==> src/rtl/chacha_block_loader.sv <==
// Packs a byte stream little-endian into 32-bit block-state word writes.
// Latency: 1 cycle from 4th byte accept to wr_en; data_ready drops on abort or after the final word.
module chacha_block_loader #(
    parameter int START_WORD = 0,
    parameter int NUM_WORDS  = 16
) (
    input  logic        clk,
    input  logic        rst_n,
    input  logic        start,
    input  logic        abort,
    input  logic [7:0]  data_in,
    input  logic        data_valid,
    output logic        data_ready,
    output logic        wr_en,
    output logic [3:0]  wr_addr,
    output logic [31:0] wr_data,
    output logic        busy,
    output logic        done
);

    localparam logic [3:0] FIRST_WORD = 4'(START_WORD);
    localparam logic [3:0] LAST_WORD  = 4'(START_WORD + NUM_WORDS - 1);

    typedef enum logic {IDLE, LOAD} state_t;

    state_t      state, state_nxt;
    logic [1:0]  byte_cnt;
    logic [3:0]  word_cnt;
    logic [23:0] shift_reg;
    logic        accept;
    logic        word_full;
    logic        last_word;

    assign data_ready = (state == LOAD) && !abort;
    assign busy       = (state == LOAD);
    assign accept     = data_valid && data_ready;
    assign word_full  = accept && (byte_cnt == 2'd3);
    assign last_word  = word_full && (word_cnt == LAST_WORD);

    always_ff @(posedge clk or negedge rst_n) begin
        if (!rst_n) state <= IDLE;
        else        state <= state_nxt;
    end

    always_comb begin
        state_nxt = state;
        case (state)
            IDLE: if (start && !abort) state_nxt = LOAD;
            LOAD: if (abort || last_word) state_nxt = IDLE;
            default: state_nxt = IDLE;
        endcase
    end

    // The 4th byte bypasses shift_reg and goes straight into the word.
    always_ff @(posedge clk or negedge rst_n) begin
        if (!rst_n) begin
            byte_cnt  <= 2'd0;
            word_cnt  <= 4'd0;
            shift_reg <= 24'd0;
            wr_en     <= 1'b0;
            wr_addr   <= 4'd0;
            wr_data   <= 32'd0;
            done      <= 1'b0;
        end else begin
            wr_en <= 1'b0;
            done  <= 1'b0;
            if (state == IDLE && start && !abort) begin
                word_cnt <= FIRST_WORD;
                byte_cnt <= 2'd0;
            end else if (accept) begin
                byte_cnt <= byte_cnt + 2'd1;
                if (!word_full) begin
                    shift_reg[{byte_cnt, 3'b000} +: 8] <= data_in;
                end else begin
                    wr_en   <= 1'b1;
                    wr_addr <= word_cnt;
                    wr_data <= {data_in, shift_reg};
                    done    <= last_word;
                    if (!last_word) word_cnt <= word_cnt + 4'd1;
                end
            end
        end
    end

endmodule

==> config.mk <==
export PLATFORM = ihp-sg13g2
export DESIGN_NAME = chacha_block_loader
export DESIGN_NICKNAME = d
export VERILOG_FILES = /design/src/rtl/chacha_block_loader.sv
export SDC_FILE = /design/constraint.sdc
export NUM_CORES = 1
export LEC_CHECK = 0
export BUFFER_PORTS_ARGS = -buffer_cell sg13g2_buf_2
export CORE_UTILIZATION = 35
export CTS_BUF_LIST = sg13g2_buf_16
export CTS_CLUSTER_SIZE = 4
export DETAILED_ROUTE_END_ITERATION = 7
export PLACE_DENSITY_LB_ADDON = 0.12
export SYNTH_ARGS = -nofsm -noshare
export SYNTH_HDL_FRONTEND = slang
export SYNTH_SLANG_ARGS = --single-unit
==> constraint.sdc <==
create_clock -name clk -period 2.12 [get_ports clk]
set_input_delay 0 -clock clk [delete_from_list [all_inputs] [get_ports clk]]
set_output_delay 0 -clock clk [all_outputs]
set_load 0.02 [all_outputs]
**Word level (Yosys, flattened, before mapping)**

Index checks and enable logic that the tools add are counted.

- Bits in registers: 69

- Add/sub/neg operators: 3
- Equality and inequality tests: 3
- Shifts and indexed selects: 2
- Mux-type cells: 16
- Bitwise gates (word level): 3
- Reductions and logical operators: 14

Operator list:

| cell | number |
|---|---|
| $bwmux 24 | 1 |
| $shift 8x7->24 const A | 1 |
| $shiftx 8x7->24 | 1 |
| $mux 4 | 4 |
| $reduce_and 3->1 | 3 |
| $mux 1 | 8 |
| $logic_and 1x1->1 | 7 |
| $neg 5->7 | 1 |
| $add 4x1->4 const B | 1 |
| $eq 4x4->1 const B | 1 |
| $mux 2 | 2 |
| $reduce_bool 2->1 | 2 |
| $not 1->1 | 3 |
| $add 2x1->2 const B | 1 |
| $eq 2x2->1 const B | 1 |
| $ne 2x1->1 const B | 1 |
| $pmux 1 s2 | 1 |
| $logic_not 1->1 | 1 |
| $logic_or 1x1->1 | 1 |

**Depth between registers and ports, before layout**

Gate-level depths: netlist (run 1).

- Depth after elaboration: 9
- Gate-level depth with buffers: 6
- Gate-level depth less buffers: 4

**Worst setup path before layout (run 1)**

OpenSTA, ideal clock, no wires.

- Kind: reg2reg
- From: register state, in the netlist busy
- To: register shift_reg[10]
- Library setup time: 0.122 ns
- Data arrival time: 0.906 ns
- Slack: 1.092 ns
- Cell stages (with the launch flop): 5
- Buffers on the path: 1
- Period minus slack after synthesis: 1.028 ns
- Path through: dfrbpq_1 nand3b_1 buf_4 nor3_2 mux2_1

- Longest elaborated chain between the ends: 5
- Elaborated cells on any way between the ends: 9
- Those cells by class: bitwise (3); reduce/logical (6)

RTL lines:

| element | RTL line | RTL |
|---|---|---|
| from (decl) | 26 | `state_t state, state_nxt;` |
| from (signal assigned) | 42 | `else state <= state_nxt;` |
| $logic_and 1x1->1 / $not 1->1 (equally long branches) | n/a |  |
| $logic_and 1x1->1 (on tied branches) | 36, 67 |  |
| $logic_and 1x1->1 (on tied branches) | 37, 67 |  |
| $not 1->1 (no line) | n/a |  |
| $reduce_and 3->1 (no line) * | n/a |  |
| to (signal, indexed assignment) | 73 | `shift_reg[{byte_cnt, 3'b000} +: 8] <= data_in;` |
| to (decl) | 29 | `logic [23:0] shift_reg;` |

Every way passes the cells marked *; elsewhere a longest branch is shown, timed or not.
A chain may end at the register's enable or synchronous reset.

**Final worst setup path (run 1)**

- From: register state, in the netlist busy
- To: register wr_data[13]

- Longest elaborated chain between the ends: 5
- Elaborated cells on any way between the ends: 8
- Those cells by class: bitwise (2); reduce/logical (6)

RTL lines:

| element | RTL line | RTL |
|---|---|---|
| $not 1->1 | n/a |  |
| $logic_and 1x1->1 (2 in a row) | 67 | `if (state == IDLE && start && !abort) begin` |
| $not 1->1 (no line) | n/a |  |
| $reduce_and 3->1 (no line) * | n/a |  |
| to (signal assigned) | 77 | `wr_data <= {data_in, shift_reg};` |
| to (decl) | 16 | `output logic [31:0] wr_data,` |

Marks and branches as above.

==> impl_metrics.json, run 1 <==
{
  "hpwl_um": 5700,
  "track_usage": 0.0476,
  "totalWireLength_um": 7750,
  "largest_register_ffs": 32,
  "port_buffers": 52,
  "layout_common_cells": "dfrbpq_1, mux2_1, buf_2, buf_16, buf_1",
  "antenna_found_initial": 0,
  "synth_seq_area_share": 0.686,
  "die_area_mm2": 0.0236,
  "p_leak_nw": 521,
  "drt_iter0_drc": 41,
  "clockBufferDepth": 2,
  "synth_top_cell_by_area": "dfrbpq_1",
  "synthFlopType": "dfrbpq_1",
  "hold_viol_final": 0,
  "ys_seq_elements": 69,
  "r2r_setup_slack_ns": 0.65,
  "cts_buffers": 17,
  "fin_setup_tns_ns": 0,
  "status": "complete, but fails checks",
  "cp-startpoint": "busy",
  "synthMuxAreaShare": 0.221,
  "via_count": 1555,
  "ios": 53,
  "tapCellCount": 0,
  "cts_root_buf": "buf_16",
  "clock_latency_ns": 0.21,
  "final_cells": 268,
  "vias_per_cell": 5.80,
  "grt_overflow": 0,
  "rsz0062_at_grt": "false",
  "design_area_mm2": 0.00634,
  "peakVddDrop_uv": 8990,
  "dpl-instance-area_mm2": 0.00541,
  "grt_max_degree": 17,
  "reg2reg_depth": 6,
  "dieWidth_um": 154,
  "synth_comb_area_leader": "multiplexers",
  "h-tree-depth": 4,
  "cts-hold-fix-buffers": 4,
  "clock_sinks": 69,
  "area_growth_pct": 28.6,
  "max_freq_mhz": 681,
  "yosysWarnings": 1,
  "skew_ns": 0.00917,
  "syn-num-nets": 184,
  "gp_congestion": 0.484,
  "slew_headroom": 0.830,
  "hp-class": "in2reg",
  "cts.repair.resized": 0,
  "postCtsSetupBuffers": 0,
  "drt_first_pass_iters": 3,
  "worstPathRequired_ns": 2.21,
  "synth_compound_area_frac": 0.0169,
  "path_max_fanout": 8,
  "dp_cells": 234,
  "rr_startpoint": "busy",
  "worst_pin_slew_ns": 0.427,
  "setup_viol": 0,
  "die_h_um": 154,
  "utilization": 0.458,
  "synthCells": 171,
  "post-route-period-util": 0.693,
  "path_clk_slew_ns": 0.02,
  "final_common_cell": "dfrbpq_1",
  "synth_cell_type_count": 23,
  "rows": 31,
  "crit_path_end": "wr_data[13]",
  "fin_crit_ns": 1.47,
  "yosys.area_share.simple": 0.0501,
  "grt_pass1_wl_um": 12100,
  "timing.rr.end": "wr_data[13]",
  "critPathKind": "reg2reg",
  "drv_fanout": 1,
  "syn-mean-instance-area_um2": 28.8,
  "nets": 272,
  "drive_gt1_frac": 0.280,
  "coreArea_mm2": 0.0138,
  "diodes": 0,
  "p_per_area_mw_per_mm2": 617,
  "netlist_area_mm2": 0.00493,
  "cap_violations": 0,
  "violations": "fanout limit",
  "ant_nets": 0,
  "end_kind": "flop",
  "initial_utilization": 0.356,
  "synth_top_area_frac": 0.686,
  "grt_pass1_vias": 1748,
  "slew_viol_final": 0,
  "cts_tree": "built",
  "synthXorXnorAreaFrac": 0,
  "drcViolationCount": 0,
  "drt-wirelength-per-cell_um": 28.9,
  "cp-start-kind": "flop",
  "synth_area_leaders": "dfrbpq_1, mux2_1, buf_8",
  "worstPathArrival_ns": 1.56
}
worst max-delay path, cell delays in order (launching register included):
cell	delay [ns]
dfrbpq_1	0.20
nand3b_1	0.22
buf_1	0.17
nor2_2	0.19
buf_2	0.16
buf_1	0.21
mux2_1	0.21
cells by family (layout without fill, tap and decap cells):
| group | count (synthesis) | after routing |
|---|---|---|
| flip-flops | 69 | 69 |
| multiplexers | 60 | 60 |
| AND/OR/NAND/NOR | 26 | 26 |
| AO/OA/AOI/OAI | 8 | 8 |
| buffers and inverters | 8 | 105 |
stage by stage:
step	setup WS, ns	total power, mW	hold WS, ns
detailed placement	0.616	2.30	0.168
finish	0.651	3.91	0.0120
floorplan	1.09	2.21	0.0687
global placement	0.684	2.30	0.171
global route	0.521	4.03	0.00158
CTS	0.609	3.94	0.000202
routing by layer:
layer	vias to the layer above	wire, um	GRT usage
Metal1	854	-	-
Metal2	693	4030	0.114
Metal3	8	3710	0.0803
Metal4	0	11	0
Metal5	-	0	0
layout make-up:
| type | instances | area, um^2 |
|---|---|---|
| multi-input combinational | 94 | 1420 |
| fill | 772 | 7500 |
| sequential | 69 | 3380 |
| timing repair buffer | 75 | 699 |
| clock inverter | 11 | 59.9 |
| clock buffer | 17 | 771 |
| inverter | 2 | 10.9 |
report_power, final:
part           switching [mW]  total, mW  internal, mW
Combinational          0.0752      0.196         0.121
Clock                   0.449       1.62          1.17
Sequential             0.0646       2.09          2.03
Total                   0.589       3.91          3.32
worst min-delay path by stage:
stage	end	cells after the start	slack, ns	from
after floorplan	data_ready	1	0.07	abort
after global placement	word_cnt[2]	2	0.17	start
after detailed placement	word_cnt[2]	2	0.17	start
after CTS	wr_data[28]	2	0.0002	data_in[4]
after global routing	shift_reg[15]	2	0.002	data_in[7]
final	shift_reg[5]	2	0.01	data_in[5]
Yosys cell counts, drive strengths merged (2+ instances only):
cell type   n
dfrbpq     69
mux2       60
nor2        7
buf         6
nor3        6
nand2b      3
o21ai       3
a21oi       2
and2        2
inv         2
nand2       2
nand3       2
Power figures use the tool's default switching activity.
==> inputs of run 2 (changes only) <==
==> constraint.sdc (replaced) <==
create_clock -name clk -period 1.5 [get_ports clk]
set_input_delay 0 -clock clk [delete_from_list [all_inputs] [get_ports clk]]
set_output_delay 0 -clock clk [all_outputs]
set_load 0.02 [all_outputs]
==> run 2 against run 1 <==
Highest routed layer unchanged; critical path type unchanged; via count fell by 0.32%; count of clock-buffer cells in the layout unchanged; final cell count grew 1.9%; fmax grew 19%; wire length up 2.3%; non-clock buffer count increased by 5; the run still ends with fanout limit unresolved.
==> impl_metrics.json, run 2 (synthesis gave the netlist of run 1 again) <==
{
  "status": "complete, but fails checks",
  "violations": "fanout limit",
  "hpwl_um": 5840,
  "layout_common_cells": "dfrbpq_1, mux2_1, buf_2, buf_16, buf_1",
  "die_h_um": 154,
  "peakVddDrop_uv": 8690,
  "ios": 53,
  "end_kind": "flop",
  "p_leak_nw": 516,
  "p_per_area_mw_per_mm2": 859,
  "critPathMaxStageDelay_ns": 0.25,
  "initial_utilization": 0.356,
  "slew_viol_final": 0,
  "slew_headroom": 0.903,
  "h-tree-depth": 4,
  "crit_path_end": "wr_data[5]",
  "drt_iter0_drc": 36,
  "grt_max_degree": 17,
  "utilization": 0.466,
  "wl_metal2_um": 4060,
  "timing.critical_path.depth": 5,
  "clock_latency_ns": 0.21,
  "r2r_setup_slack_ns": 0.26,
  "coreArea_mm2": 0.0138,
  "grt_pass1_wl_um": 12500,
  "critPathKind": "reg2reg",
  "drt_first_pass_iters": 4,
  "cts-hold-fix-buffers": 6,
  "timing.rr.end": "wr_data[5]",
  "postCtsSetupBuffers": 0,
  "clock_sinks": 69,
  "clockBufferDepth": 2,
  "drt-wirelength-per-cell_um": 29.0,
  "power_mw": 5.54,
  "post-route-period-util": 0.824,
  "skew_ns": 0.00258,
  "rows": 31,
  "final_cells": 273,
  "grt_overflow": 0,
  "top_layer_used": "Metal4",
  "dieWidth_um": 154,
  "tapCellCount": 0,
  "reg2reg_depth": 5,
  "antenna_found_initial": 0,
  "worstPathRequired_ns": 1.59,
  "path_buf_inv": 2,
  "crit_family": "simple AND/OR/NAND/NOR gates",
  "cap_violations": 0,
  "path_clk_slew_ns": 0.02,
  "rsz0062_at_grt": "false",
  "wl_metal4_um": 3,
  "cp-startpoint": "busy",
  "max_freq_mhz": 809,
  "drive_gt1_frac": 0.282,
  "cp-start-kind": "flop",
  "fin_crit_ns": 1.24,
  "slowest_stage": "nor2_2",
  "dp_cells": 239,
  "via_count": 1550,
  "path_cells": "nand3b_1, nor2_2, buf_8, buf_1, mux2_1",
  "area_growth_pct": 30.7,
  "setup_viol": 0,
  "hp-class": "in2reg",
  "drv_fanout": 1,
  "vias_per_cell": 5.68,
  "worst_pin_slew_ns": 0.243,
  "diodes": 0,
  "hold_viol_final": 0,
  "wl_metal3_um": 3860,
  "cts_buffers": 17,
  "cts_root_buf": "buf_16",
  "die_area_mm2": 0.0236,
  "rr_startpoint": "busy",
  "path_max_fanout": 7,
  "cts.repair.resized": 0,
  "track_usage": 0.0490,
  "port_buffers": 52,
  "fin_setup_tns_ns": 0,
  "grt_pass1_vias": 1841,
  "cts_tree": "built",
  "nets": 277,
  "drcViolationCount": 0,
  "largest_register_ffs": 32,
  "final_common_cell": "dfrbpq_1",
  "totalWireLength_um": 7930,
  "ant_nets": 0,
  "worstPathArrival_ns": 1.33,
  "gp_congestion": 0.479
}
run 2: stage by stage:
step                hold slack [ns]  cell area, um^2  setup slack, ns
floorplan                    0.0687             4930            0.472
CTS                          0.0109             6440            0.257
global route                 0.0146             6440            0.170
finish                       0.0198             6440            0.264
detailed placement            0.166             5510            0.260
global placement              0.165             5510            0.318
run 2: how the worst min path moves through the flow:
stage | cells past startpoint | to | slack (ns) | from
after floorplan | 1 | data_ready | 0.07 | abort
after global placement | 2 | word_cnt[2] | 0.17 | start
after detailed placement | 2 | word_cnt[2] | 0.17 | start
after CTS | 2 | shift_reg[9] | 0.01 | data_in[1]
after global routing | 2 | shift_reg[17] | 0.01 | data_in[1]
final | 2 | shift_reg[7] | 0.02 | data_in[7]
run 2: metal layers:
layer / global-route usage / vias to the layer above
Metal4: 0 / 0
Metal2: 0.114 / 690
Metal1: - / 858
Metal3: 0.0852 / 2
Metal5: 0 / -
run 2: layout make-up:
| type | instances | area, um^2 |
|---|---|---|
| clock buffers | 17 | 771 |
| flip-flops and latches | 69 | 3380 |
| fillers | 768 | 7390 |
| multi-input cells | 94 | 1420 |
| repair buffers | 80 | 802 |
| clock inverters | 11 | 59.9 |
| inverters | 2 | 10.9 |
run 2: power breakdown:
part	internal, mW	total [mW]	switching (mW)
clock	1.65	2.30	0.641
sequential	2.87	2.96	0.0943
combinational	0.172	0.278	0.106
==> inputs of run 3 (changes only) <==
==> constraint.sdc (replaced) <==
create_clock -name clk -period 1.3 [get_ports clk]
set_input_delay 0 -clock clk [delete_from_list [all_inputs] [get_ports clk]]
set_output_delay 0 -clock clk [all_outputs]
set_load 0.02 [all_outputs]
==> run 3 against run 2 <==
The flow still finishes with violations (fanout limit); first-iteration DRC count is 86% higher; sequential power is 16% higher; combinational power is 16% higher; clock power is 15% higher; worst setup slack worse by 0.063 ns; non-clock buffer count is 2 higher; sequential cell count stayed put; critical path type unchanged; wire length is 0.52% lower; final cell count is 0.73% higher.
==> impl_metrics.json, run 3 (synthesis gave the netlist of run 1 again) <==
{
  "status": "complete, but fails checks",
  "violations": "fanout limit",
  "cap_violations": 0,
  "ios": 53,
  "hp-class": "in2reg",
  "antenna_found_initial": 0,
  "nets": 279,
  "max_freq_mhz": 910,
  "wl_metal4_um": 21,
  "grt_pass1_vias": 1824,
  "drt-wirelength-per-cell_um": 28.7,
  "postCtsSetupBuffers": 0,
  "cp-start-kind": "flop",
  "grt_max_degree": 17,
  "cts_root_buf": "buf_16",
  "drv_fanout": 1,
  "pre_cts_ws_ns": 0.183,
  "drt_iter0_drc": 67,
  "largest_register_ffs": 32,
  "port_buffers": 52,
  "path_max_fanout": 7,
  "cts.repair.resized": 0,
  "critPathMaxStageDelay_ns": 0.20,
  "wl_metal2_um": 4000,
  "clock_sinks": 69,
  "drt_first_pass_iters": 4,
  "peakVddDrop_uv": 7740,
  "slew_viol_final": 0,
  "cts_buffers": 17,
  "drive_gt1_frac": 0.298,
  "rsz0062_at_grt": "false",
  "cts_tree": "built",
  "wl_metal3_um": 3870,
  "path_cells": "nand3b_1, nor2_2, buf_2, buf_4, mux2_1",
  "grt_pass1_wl_um": 12500,
  "diodes": 0,
  "end_kind": "flop",
  "hold_viol_final": 0,
  "worstPathArrival_ns": 1.19,
  "worstPathRequired_ns": 1.39,
  "grt_overflow": 0,
  "skew_ns": 0.0101,
  "fin_setup_tns_ns": 0,
  "area_growth_pct": 30.6,
  "layout_common_cells": "dfrbpq_1, mux2_1, buf_2, buf_16, buf_1",
  "p_leak_nw": 516,
  "slew_headroom": 0.911,
  "gp_congestion": 0.485,
  "via_count": 1569,
  "path_clk_slew_ns": 0.02,
  "die_h_um": 154,
  "fin_crit_ns": 1.10,
  "vias_per_cell": 5.71,
  "tapCellCount": 0,
  "dieWidth_um": 154,
  "critPathKind": "reg2reg",
  "h-tree-depth": 4,
  "initial_utilization": 0.356,
  "ant_nets": 0,
  "setup_slack_ns": 0.201,
  "p_per_area_mw_per_mm2": 994,
  "slowest_stage": "dfrbpq_1",
  "rows": 31,
  "die_area_mm2": 0.0236,
  "clockBufferDepth": 2,
  "post-route-period-util": 0.846,
  "hpwl_um": 5840,
  "totalWireLength_um": 7890,
  "clock_latency_ns": 0.21,
  "setup_viol": 0,
  "coreArea_mm2": 0.0138,
  "worst_pin_slew_ns": 0.223,
  "final_common_cell": "dfrbpq_1",
  "track_usage": 0.0493,
  "drcViolationCount": 0
}
==> run 3: cell types whose count changed in the layout (fill, tap and decap cells not counted), sizes merged <==
cell / change
buf: +2
==> run 3: per-layer routing <==
metal | vias up | global-route usage | part of all wire
Metal1 | 865 | - | -
Metal2 | 700 | 0.113 | 0.51
Metal3 | 4 | 0.0872 | 0.49
Metal4 | 0 | 0 | 0.0027
Metal5 | - | 0 | 0
==> run 3: what timing repair did <==
item,CTS,global route
hold buffers,5,1
endpoints found under the setup margin,0,0
hold endpoints to repair,10,1
==> run 3: layout make-up <==
class / instances / area (um^2)
Inverter: 2 / 10.9
Multi-Input combinational cell: 94 / 1420
Clock inverter: 11 / 59.9
Timing Repair Buffer: 82 / 797
Clock buffer: 17 / 771
Fill cell: 767 / 7400
Sequential cell: 69 / 3380
==> run 3: report_power, final <==
group	total (mW)	switching, mW	internal [mW]
clock network	2.65	0.744	1.91
registers	3.42	0.112	3.31
logic	0.323	0.123	0.200
total	6.40	0.979	5.42
==> run 3: per-stage QoR <==
step           hold WS, ns  utilization  area, um^2  std cells  power (mW)
2_1_floorplan       0.0687            -        4930        171        3.61
3_3_place_gp         0.179        0.398        5510        241        3.76
3_5_place_dp         0.163        0.398        5510        241        3.76
4_1_cts            0.00308        0.464        6420        274        6.44
5_1_grt            0.00142        0.465        6440        275        6.59
6_report           0.00938        0.465        6440        275        6.40
==> run 3: critical path, delay by kind of cell, from the launching register on <==
family | cells | cell delay, ns
simple gates | 2 | 0.29
mux | 1 | 0.17
flops | 1 | 0.20
buf+inv | 2 | 0.33
==> run 3: final timing paths <==
| path | from | slack (ns) | endpoint | cells past startpoint |
|---|---|---|---|---|
| min reg2reg | wr_addr[0] | 0.31 | wr_addr[0] | 2 |
| max in group asynchronous | rst_n | 0.49 | shift_reg[13] | 4 |
| min in group asynchronous | rst_n | 0.37 | wr_addr[1] | 2 |
| max | busy | 0.20 | wr_data[22] | 5 |
| min | data_in[3] | 0.009 | wr_data[27] | 2 |
| max reg2reg | busy | 0.20 | wr_data[22] | 5 |
